### config.mk
export PLATFORM = asap7
export DESIGN_NAME = adpll_lock_detector
export DESIGN_NICKNAME = d
export VERILOG_FILES = /design/src/rtl/adpll_pkg.sv /design/src/rtl/edge_sync.sv /design/src/rtl/adpll_lock_detector.sv
export SDC_FILE = /design/constraint.sdc
export NUM_CORES = 1
export LEC_CHECK = 0
export BUFFER_PORTS_ARGS = -buffer_cell BUFx4_ASAP7_75t_R
export CORE_MARGIN = 1
export CORE_UTILIZATION = 50
export CORNER = BC
export DETAILED_ROUTE_END_ITERATION = 12
export PLACE_DENSITY_LB_ADDON = 0.15
export SLEW_MARGIN = 5
export SYNTH_ARGS = -nofsm -noshare
export SYNTH_HDL_FRONTEND = slang
export SYNTH_HIERARCHICAL = 1
export SYNTH_MINIMUM_KEEP_SIZE = 0
export SYNTH_SLANG_ARGS = --single-unit
### constraint.sdc
# times in ps, capacitances in fF
create_clock -name fpga_clk_i -period 430 [get_ports fpga_clk_i]
set_clock_uncertainty 5 [all_clocks]
set_input_delay 86 -clock fpga_clk_i [delete_from_list [all_inputs] [get_ports fpga_clk_i]]
set_output_delay 86 -clock fpga_clk_i [all_outputs]
set_load 1 [all_outputs]
### src/rtl/adpll_pkg.sv
// Shared ADPLL definitions: lock-detector state encoding and the default
// datapath widths also used by the PLL top level.
package adpll_pkg;

  localparam int LD_ERROR_WIDTH  = 8;
  localparam int LD_DCO_CC_WIDTH = 5;

  typedef enum logic [1:0] {
    LD_UNLOCKED  = 2'd0,
    LD_ACQUIRING = 2'd1,
    LD_LOCKED    = 2'd2,
    LD_SLIPPING  = 2'd3
  } ld_state_e;

  // SLIPPING still counts as locked: the loop has not yet been declared lost.
  function automatic logic ld_is_locked(input ld_state_e s);
    return (s == LD_LOCKED) || (s == LD_SLIPPING);
  endfunction

endpackage

### src/rtl/edge_sync.sv
// Two-flop synchroniser for an asynchronous input followed by a registered
// rising-edge detector producing a one-cycle pulse in the clk_i domain.
module edge_sync (
  input  logic clk_i,
  input  logic rst_i,
  input  logic async_i,
  output logic pulse_o
);

  logic sync1_q;
  logic sync2_q;
  logic prev_q;

  always_ff @(posedge clk_i or posedge rst_i) begin
    if (rst_i) begin
      sync1_q <= 1'b0;
      sync2_q <= 1'b0;
      prev_q  <= 1'b0;
    end else begin
      sync1_q <= async_i;
      sync2_q <= sync1_q;
      prev_q  <= sync2_q;
    end
  end

  assign pulse_o = sync2_q & ~prev_q;

endmodule

### src/rtl/adpll_lock_detector.sv
// ADPLL lock monitor: evaluates phase error once per reference tick, qualifies
// lock with hysteresis, and flags reference loss and DCO code saturation.
module adpll_lock_detector
  import adpll_pkg::*;
#(
  parameter int ERROR_WIDTH  = LD_ERROR_WIDTH,
  parameter int DCO_CC_WIDTH = LD_DCO_CC_WIDTH,
  parameter int LOCK_TOL     = 2,
  parameter int UNLOCK_TOL   = 4,
  parameter int LOCK_COUNT   = 16,
  parameter int UNLOCK_COUNT = 4,
  parameter int RAIL_COUNT   = 8,
  parameter int REF_TIMEOUT  = 4096,
  parameter int CNT_WIDTH    = 16
) (
  input  logic                           fpga_clk_i,
  input  logic                           reset_i,
  input  logic                           ref_clk_i,
  input  logic signed [ERROR_WIDTH-1:0]  error_i,
  input  logic signed [DCO_CC_WIDTH-1:0] dco_cc_i,
  output logic                           locked_o,
  output logic [1:0]                     state_o,
  output logic                           unlock_event_o,
  output logic                           ref_lost_o,
  output logic                           dco_at_rail_o
);

  localparam int AW = ERROR_WIDTH + 1;

  localparam logic [AW-1:0]        LOCK_TOL_W   = AW'(LOCK_TOL);
  localparam logic [AW-1:0]        UNLOCK_TOL_W = AW'(UNLOCK_TOL);
  localparam logic [CNT_WIDTH-1:0] CNT_ZERO     = '0;
  localparam logic [CNT_WIDTH-1:0] CNT_ONE      = CNT_WIDTH'(1);
  localparam logic [CNT_WIDTH-1:0] CNT_MAX      = '1;
  localparam logic [CNT_WIDTH-1:0] LOCK_CNT_W   = CNT_WIDTH'(LOCK_COUNT);
  localparam logic [CNT_WIDTH-1:0] UNLOCK_CNT_W = CNT_WIDTH'(UNLOCK_COUNT);
  localparam logic [CNT_WIDTH-1:0] RAIL_CNT_W   = CNT_WIDTH'(RAIL_COUNT);
  localparam logic [CNT_WIDTH-1:0] TMO_LAST     = CNT_WIDTH'(REF_TIMEOUT - 1);

  localparam logic [DCO_CC_WIDTH-1:0] DCO_MAX = {1'b0, {(DCO_CC_WIDTH-1){1'b1}}};
  localparam logic [DCO_CC_WIDTH-1:0] DCO_MIN = {1'b1, {(DCO_CC_WIDTH-1){1'b0}}};

  ld_state_e             state_q, state_d;
  logic [CNT_WIDTH-1:0]  cnt_q, cnt_d, cnt_inc;
  logic [CNT_WIDTH-1:0]  tmo_q, tmo_d;
  logic [CNT_WIDTH-1:0]  rail_cnt_q, rail_cnt_d;
  logic                  unlock_q, unlock_d;
  logic                  ref_lost_q, ref_lost_d;
  logic                  rail_q, rail_d;

  logic                  tick;
  logic                  timeout;
  logic signed [AW-1:0]  err_ext;
  logic [AW-1:0]         abs_err;
  logic                  in_lock;
  logic                  in_hold;
  logic                  at_rail;

  edge_sync u_ref_sync (
    .clk_i   (fpga_clk_i),
    .rst_i   (reset_i),
    .async_i (ref_clk_i),
    .pulse_o (tick)
  );

  // One extra bit so that the most negative error has a representable magnitude.
  always_comb begin
    err_ext = {error_i[ERROR_WIDTH-1], error_i};
    abs_err = err_ext[AW-1] ? -err_ext : err_ext;
    in_lock = (abs_err <= LOCK_TOL_W);
    in_hold = (abs_err <= UNLOCK_TOL_W);
  end

  assign cnt_inc = (cnt_q == CNT_MAX) ? cnt_q : cnt_q + CNT_ONE;
  assign at_rail = (dco_cc_i == DCO_MAX) || (dco_cc_i == DCO_MIN);

  always_comb begin
    tmo_d      = tmo_q;
    ref_lost_d = ref_lost_q;
    timeout    = 1'b0;
    if (tick) begin
      tmo_d      = CNT_ZERO;
      ref_lost_d = 1'b0;
    end else if (tmo_q >= TMO_LAST) begin
      tmo_d      = TMO_LAST;
      ref_lost_d = 1'b1;
      timeout    = 1'b1;
    end else begin
      tmo_d = tmo_q + CNT_ONE;
    end
  end

  always_comb begin
    rail_cnt_d = rail_cnt_q;
    if (tick) begin
      if (!at_rail) begin
        rail_cnt_d = CNT_ZERO;
      end else if (rail_cnt_q < RAIL_CNT_W) begin
        rail_cnt_d = rail_cnt_q + CNT_ONE;
      end
    end
    rail_d = (rail_cnt_d == RAIL_CNT_W);
  end

  always_ff @(posedge fpga_clk_i or posedge reset_i) begin
    if (reset_i) begin
      state_q <= LD_UNLOCKED;
    end else begin
      state_q <= state_d;
    end
  end

  // A tick always takes priority; the timeout only acts in tick-free cycles.
  always_comb begin
    state_d  = state_q;
    cnt_d    = cnt_q;
    unlock_d = 1'b0;
    if (tick) begin
      unique case (state_q)
        LD_UNLOCKED: begin
          if (in_lock) begin
            if (LOCK_COUNT == 1) begin
              state_d = LD_LOCKED;
              cnt_d   = CNT_ZERO;
            end else begin
              state_d = LD_ACQUIRING;
              cnt_d   = CNT_ONE;
            end
          end
        end
        LD_ACQUIRING: begin
          if (in_lock) begin
            if (cnt_inc == LOCK_CNT_W) begin
              state_d = LD_LOCKED;
              cnt_d   = CNT_ZERO;
            end else begin
              cnt_d = cnt_inc;
            end
          end else begin
            state_d = LD_UNLOCKED;
            cnt_d   = CNT_ZERO;
          end
        end
        LD_LOCKED: begin
          if (!in_hold) begin
            if (UNLOCK_COUNT == 1) begin
              state_d  = LD_UNLOCKED;
              cnt_d    = CNT_ZERO;
              unlock_d = 1'b1;
            end else begin
              state_d = LD_SLIPPING;
              cnt_d   = CNT_ONE;
            end
          end
        end
        LD_SLIPPING: begin
          if (in_hold) begin
            state_d = LD_LOCKED;
            cnt_d   = CNT_ZERO;
          end else if (cnt_inc == UNLOCK_CNT_W) begin
            state_d  = LD_UNLOCKED;
            cnt_d    = CNT_ZERO;
            unlock_d = 1'b1;
          end else begin
            cnt_d = cnt_inc;
          end
        end
        default: begin
          state_d = LD_UNLOCKED;
          cnt_d   = CNT_ZERO;
        end
      endcase
    end else if (timeout) begin
      state_d  = LD_UNLOCKED;
      cnt_d    = CNT_ZERO;
      unlock_d = ld_is_locked(state_q);
    end
  end

  always_ff @(posedge fpga_clk_i or posedge reset_i) begin
    if (reset_i) begin
      cnt_q      <= '0;
      tmo_q      <= '0;
      rail_cnt_q <= '0;
      unlock_q   <= 1'b0;
      ref_lost_q <= 1'b0;
      rail_q     <= 1'b0;
    end else begin
      cnt_q      <= cnt_d;
      tmo_q      <= tmo_d;
      rail_cnt_q <= rail_cnt_d;
      unlock_q   <= unlock_d;
      ref_lost_q <= ref_lost_d;
      rail_q     <= rail_d;
    end
  end

  always_comb begin
    locked_o       = ld_is_locked(state_q);
    state_o        = state_q;
    unlock_event_o = unlock_q;
    ref_lost_o     = ref_lost_q;
    dco_at_rail_o  = rail_q;
  end

endmodule

Word level (Yosys, flattened, before mapping)

Index checks and enable logic that the tools add are counted.

Add/sub/neg operators: 4
Multipliers: 0
Divide/modulo/power cells: 0
Order comparisons: 4
Equality and inequality tests: 13
Shifts and indexed selects: 0
Mux-type cells: 34
Bitwise logic cells: 2
Reductions and logical operators: 7

Operators with widths:

| kind                  | count |
|---|---|
| $mux 16               | 14 |
| $pmux 16 s4           | 1 |
| $add 16x1->16 const B | 3 |
| $eq 16x16->1 const B  | 1 |
| $eq 16x3->1 const B   | 1 |
| $eq 16x4->1 const B   | 1 |
| $eq 16x5->1 const B   | 1 |
| $ge 16x12->1 const B  | 1 |
| $lt 16x4->1 const B   | 1 |
| $mux 2                | 8 |
| $le 9x2->1 const B    | 1 |
| $le 9x3->1 const B    | 1 |
| $mux 1                | 9 |
| $mux 9                | 1 |
| $neg 8->9             | 1 |
| $ne 4x4->1 const B    | 2 |
| $pmux 2 s4            | 1 |
| $ne 3x3->1 const B    | 2 |
| $eq 5x4->1 const B    | 1 |
| $eq 5x5->1 const B    | 1 |
| $reduce_and 5->1      | 1 |
| $eq 2x2->1 const B    | 2 |
| $reduce_bool 2->1     | 2 |
| $reduce_and 3->1      | 1 |
| other kinds (5)       | 6 |

Flip-flop bits (word level): 56
Bits in latches: 0
Memory bits (writable): 0
Bits in read-only memories: 0
Logic and storage cells: 74
Memories kept: 0

Logic depth before layout (Yosys ltp)

Depth after elaboration: 7
Mapped depth: 10
Depth with buffers taken out: 8

Modules after synthesis

Netlist, hierarchy kept.

Modules (own cells, without submodules):

| module              | instances | cells an instance | area an instance (sq um) |
|---|---|---|---|
| adpll_lock_detector | 1         | 285               | 42.195 |
| edge_sync           | 1         | 8                 | 1.502 |

Least setup slack after synthesis

Ideal clock, no wire load.

Path type: register -> register
From: reg tmo_q[0]
To: reg cnt_q[10]
Data arrival time: 286.0 ps
Data required time: 410.4 ps
Path slack: 124.4 ps
Cell stages (with the launch flop): 10
Buffers on the path: 1
Cell sequence: DFFASRHQNx1 > OR5x1 > OR2x2 > OR5x1 > OR3x1 > BUFx3 > AO21x2 > OR4x1 > XOR2x2 > AND2x2

Longest elaborated chain between the ends: 5

Ends and longest elaborated chain:

| element                            | RTL line                   | source |
|---|---|---|
| start, declared                    | adpll_lock_detector.sv:45  | `logic [CNT_WIDTH-1:0] tmo_q, tmo_d;` |
| start signal, assigned             | adpll_lock_detector.sv:190 | `tmo_q <= tmo_d;` |
| $ge 16x12->1                       | adpll_lock_detector.sv:84  | `end else if (tmo_q >= TMO_LAST) begin` |
| $mux 1                             | adpll_lock_detector.sv:84  |  |
| $mux 1                             | adpll_lock_detector.sv:81  | `if (tick) begin` |
| $reduce_bool 2->1 (no source line) | n/a                        |  |
| $reduce_and 3->1 (no source line)  | n/a                        |  |
| end signal, assigned               | adpll_lock_detector.sv:189 | `cnt_q <= cnt_d;` |
| end, declared                      | adpll_lock_detector.sv:44  | `logic [CNT_WIDTH-1:0] cnt_q, cnt_d, cnt_inc;` |

No other way between the ends.
A chain may end at the register's enable or synchronous reset.

Final worst setup path

From: reg cnt_q[0]
To: reg cnt_q[3]

Longest elaborated chain between the ends: 7
Elaborated cells between the ends (all ways): 11
Classes of those cells: 1 x add/sub; 3 x eq/ne; 7 x mux

Ends and longest elaborated chain:

| element                                              | RTL line                                               | source |
|---|---|---|
| $add 16x1->16 / $eq 16x16->1 (equally long branches) | adpll_lock_detector.sv:74                              | `assign cnt_inc = (cnt_q == CNT_MAX) ? cnt_q : cnt_q + CNT_ONE;` |
| $mux 16 (*)                                          | adpll_lock_detector.sv:74                              |  |
| $eq 16x3->1 / $eq 16x5->1 (equally long branches)    | adpll_lock_detector.sv:160, adpll_lock_detector.sv:133 |  |
| $mux 16, on equally long branches                    | adpll_lock_detector.sv:160, adpll_lock_detector.sv:133 |  |
| $mux 16, on equally long branches                    | adpll_lock_detector.sv:157, adpll_lock_detector.sv:132 |  |
| $pmux 16 s4 (*)                                      | adpll_lock_detector.sv:119                             | `unique case (state_q)` |
| $mux 16 (*)                                          | adpll_lock_detector.sv:118                             | `if (tick) begin` |

Every way passes the cells marked *; elsewhere a longest branch is shown, timed or not.

==> run_results.csv <==
group,metric,value,unit
outcome,outcome,"finished, final reports clean",
power,max-vdd-ir-drop,1960,uV
global_routing,overflow,0,
yosys,synth_flop_cell,"DFFASRHQNx1",
critical_path,regToRegStartpoint,"cnt_q[0]$_DFFE_PP0P_",
clock_network,clk_pin_slew,36,ps
critical_path,path_depth,8,
place,io_buffers,21,
layout,seq_area,19.7,sq um
global_routing,use_m3,15.1,%
critical_path,path_max_fanout,16,
yosys,synth-compound-area-share,19.4,%
route,vias,2867,
power,power.density,6460,nW/um^2
power,leakage,23.6,nW
floorplan,ios,22,
yosys,syn_inst,293,
layout,area_growth,14.3,%
route,ant_nets,0,
yosys,seq_area_frac_synth,45.1,%
global_routing,use_m4,2.12,%
sta,slew_headroom,68.1,%
layout,fin_nets,376,
critical_path,endpoint_kind,"register",
global_routing,grt_use_total,7.51,%
clock_network,cts_num_sinks,52,
critical_path,r2r_end,"cnt_q[3]$_DFFE_PP0P_",
sta,finalCriticalPeriod,335,ps
yosys,synthAdderAreaFrac,0.300,%
sta,worst_slew_pin_slew,102,ps
floorplan,start_util,51.2,%
sta,rsz0062_at_grt,"false",
clock_network,clock_path_buffers,2,
critical_path,critPathMaxStageDelay,66,ps
global_routing,grt_pass1_wl,1.23,mm
layout,drive_above_1_share,25.8,%
floorplan,core_area,85.3,sq um
yosys,synthSimpleGateAreaFrac,24.9,%
critical_path,r2r_cells,8,
critical_path,cp_top_family,"simple AND/OR/NAND/NOR gates",
yosys,syn_area_per_cell,0.149,sq um
sta,fmax,2990,MHz
clock_network,htree_levels,2,
clock_network,holdBufCountCts,0,
global_routing,grt_busiest_layer,"M2",
critical_path,crit_path_start,"cnt_q[0]$_DFFE_PP0P_",
place,place_congestion,0.539,
yosys,yosys_warnings,33,
sta,hold_violations,0,
route,viasPerCell,6.68,
critical_path,cp.arrival,373,ps
critical_path,slowest_stage,"OR4x1",
critical_path,setup.worst_path.start_class,"register",
sta,final.setup.tns,0,ps
layout,post-route-util,58.6,%
critical_path,critPathMostFrequentCell,"OR4x1",
layout,n_antenna_cell,0,
clock_network,cts_setup_buffers,0,
critical_path,required,469,ps
critical_path,critPathBufInv,0,
critical_path,crit_type,"reg -> reg",
yosys,syn-cell-area,43.7,sq um
critical_path,crit_chain,"OR4x1 -> OR3x1 -> OR5x1 -> AO22x1 -> OR4x1 -> AOI21x1 -> NAND2x2 -> OA211x2",
yosys,async_flop_share,100,%
clock_network,clockRootBuffer,"BUFx2",
clock_network,insertion_delay,45,ps
clock_network,cts_buffers,5,
route,drt_wl_total,747,um
yosys,synth_comb_area_leader,"simple AND/OR/NAND/NOR gates",
global_routing,grt_pass1_vias,2624,
global_routing,grt_max_degree,36,
layout,multi_input_area,21.6,sq um
worst_hold_path,min_path_type,"reg -> reg",
clock_network,cts_tree,"done",
sta,final-setup-viol-count,0,
yosys,yosys.area_share.xor_xnor,4.77,%
sta,finalCritPeriodShare,77.8,%
sta,maxSlewViolCount,0,
critical_path,reg2reg_slack,95,ps
yosys,ys_types,37,
floorplan,std_cell_rows,34,
layout,fill_cells,482,
yosys,ys_ff_latch,52,
floorplan,die-area,129,sq um
route,avgRoutedWirePerCell,1.74,um
route,first_pass_iters,4,
floorplan,die_w,11.3,um
critical_path,cp-endpoint,"cnt_q[3]$_DFFE_PP0P_",
clock_network,cts-resized-gates,0,
floorplan,fp.dieH,11.3,um
route,drt_iter0_drc,55,
route,drc,0,
job,cap_violations,0,
place,dpl.hpwl,566,um
global_routing,use_m2,17.9,%
==> report_power, final <==
group	total [mW]	switching, mW	leakage (nW)	internal, mW
clock network	0.0985	0.0621	0.609	0.0364
registers	0.143	0.0141	5.35	0.129
logic	0.0813	0.0398	17.6	0.0415
==> area by class of cell <==
type	instances	area share, %
multi-input cells	197	43.2
clock buffers	6	1.20
flip-flops and latches	52	39.5
clock inverters	2	0.409
repair buffers	23	4.64
well taps	68	3.97
tie cells	52	4.55
inverters	29	2.63
==> through the flow <==
| stage | area [sq um] | std cells | setup WS [ps] | total power [mW] | hold WS [ps] |
|---|---|---|---|---|---|
| 2_1_floorplan | 45.9 | 343 | 124 | 0.215 | 25.8 |
| 3_3_place_gp | 49.2 | 421 | 104 | 0.227 | 26.2 |
| 3_5_place_dp | 49.2 | 421 | 102 | 0.228 | 26.8 |
| 4_1_cts | 50.0 | 429 | 99.3 | 0.325 | 27.5 |
| 5_1_grt | 50.0 | 429 | 89.3 | 0.335 | 28.5 |
| 6_report | 50.0 | 429 | 95.3 | 0.323 | 26.5 |
==> cell usage after synthesis, drive strengths merged, types with 9 or more instances <==
| cell type | count | area (sq um) |
|---|---|---|
| AO21 | 13 | 1.15 |
| XNOR2 | 9 | 1.44 |
| INV | 29 | 1.31 |
| OR2 | 11 | 0.962 |
| OR3 | 15 | 1.31 |
| AND3 | 9 | 0.802 |
| NOR2 | 25 | 2.19 |
| AOI21 | 19 | 2.22 |
| OR4 | 9 | 0.933 |
| NAND2 | 16 | 1.46 |
| DFFASRHQN | 52 | 19.7 |
| OA21 | 11 | 1.12 |
| OA211 | 9 | 1.05 |
| BUF | 13 | 1.02 |
==> worst min-delay path by stage <==
stage                                            start                            to  depth (start not counted)
after CTS                 u_ref_sync/sync1_q$_DFF_PP0_  u_ref_sync/sync2_q$_DFF_PP0_                          1
after detailed placement  u_ref_sync/sync1_q$_DFF_PP0_  u_ref_sync/sync2_q$_DFF_PP0_                          1
after global routing      u_ref_sync/sync1_q$_DFF_PP0_  u_ref_sync/sync2_q$_DFF_PP0_                          1
final                     u_ref_sync/sync1_q$_DFF_PP0_  u_ref_sync/sync2_q$_DFF_PP0_                          1
after floorplan           u_ref_sync/sync1_q$_DFF_PP0_  u_ref_sync/sync2_q$_DFF_PP0_                          1
after global placement    u_ref_sync/sync1_q$_DFF_PP0_  u_ref_sync/sync2_q$_DFF_PP0_                          1
==> state kept, by name (all words and copies together), names as in the netlist <==
name / count
dco_at_rail_o: 1
ref_lost_o: 1
u_ref_sync/sync1_q: 1
u_ref_sync/sync2_q: 1
cnt_q: 16
rail_cnt_q: 16
tmo_q: 12
unlock_event_o: 1
u_ref_sync/prev_q: 1
state_o: 2
==> worst reg2reg max path, stage delays in order (launching register included) <==
cell and delay (ps):
DFFASRHQNx1 57, OR4x1 66, OR3x1 41, OR5x1 43, AO22x1 24, OR4x1 31
AOI21x1 17, NAND2x2 17, OA211x2 33
==> cells by family after synthesis <==
group | count (synthesis)
AND/OR/NAND/NOR | 113
AO/OA/AOI/OAI | 70
flip-flops | 52
buffers and inverters | 42
XOR/XNOR | 13
other | 2
adder cells (fa/ha/maj) | 1
==> cells in the final DEF, fill, tap and decap left out, types with 9 or more instances in the layout <==
cell type | netlist | layout
DFFASRHQNx1 | 52 | 52
TIEHIx1 | 2 | 52
INVx1 | 28 | 28
NOR2x1 | 25 | 25
BUFx4 | 0 | 21
AOI21x1 | 19 | 19
OR3x1 | 15 | 15
NAND2x1 | 15 | 15
AO21x1 | 12 | 12
OR2x2 | 11 | 11
OA21x2 | 11 | 11
OA211x2 | 9 | 9
XNOR2x2 | 9 | 9
==> metal layers <==
layer | up-vias | routed length (um)
M3 | 132 | 376
M2 | 1616 | 293
M1 | 1100 | -
M5 | 0 | 18
M4 | 19 | 59
M6 | 0 | 0
M7 | - | 0
No activity file was read; power rests on OpenSTA's default activity.
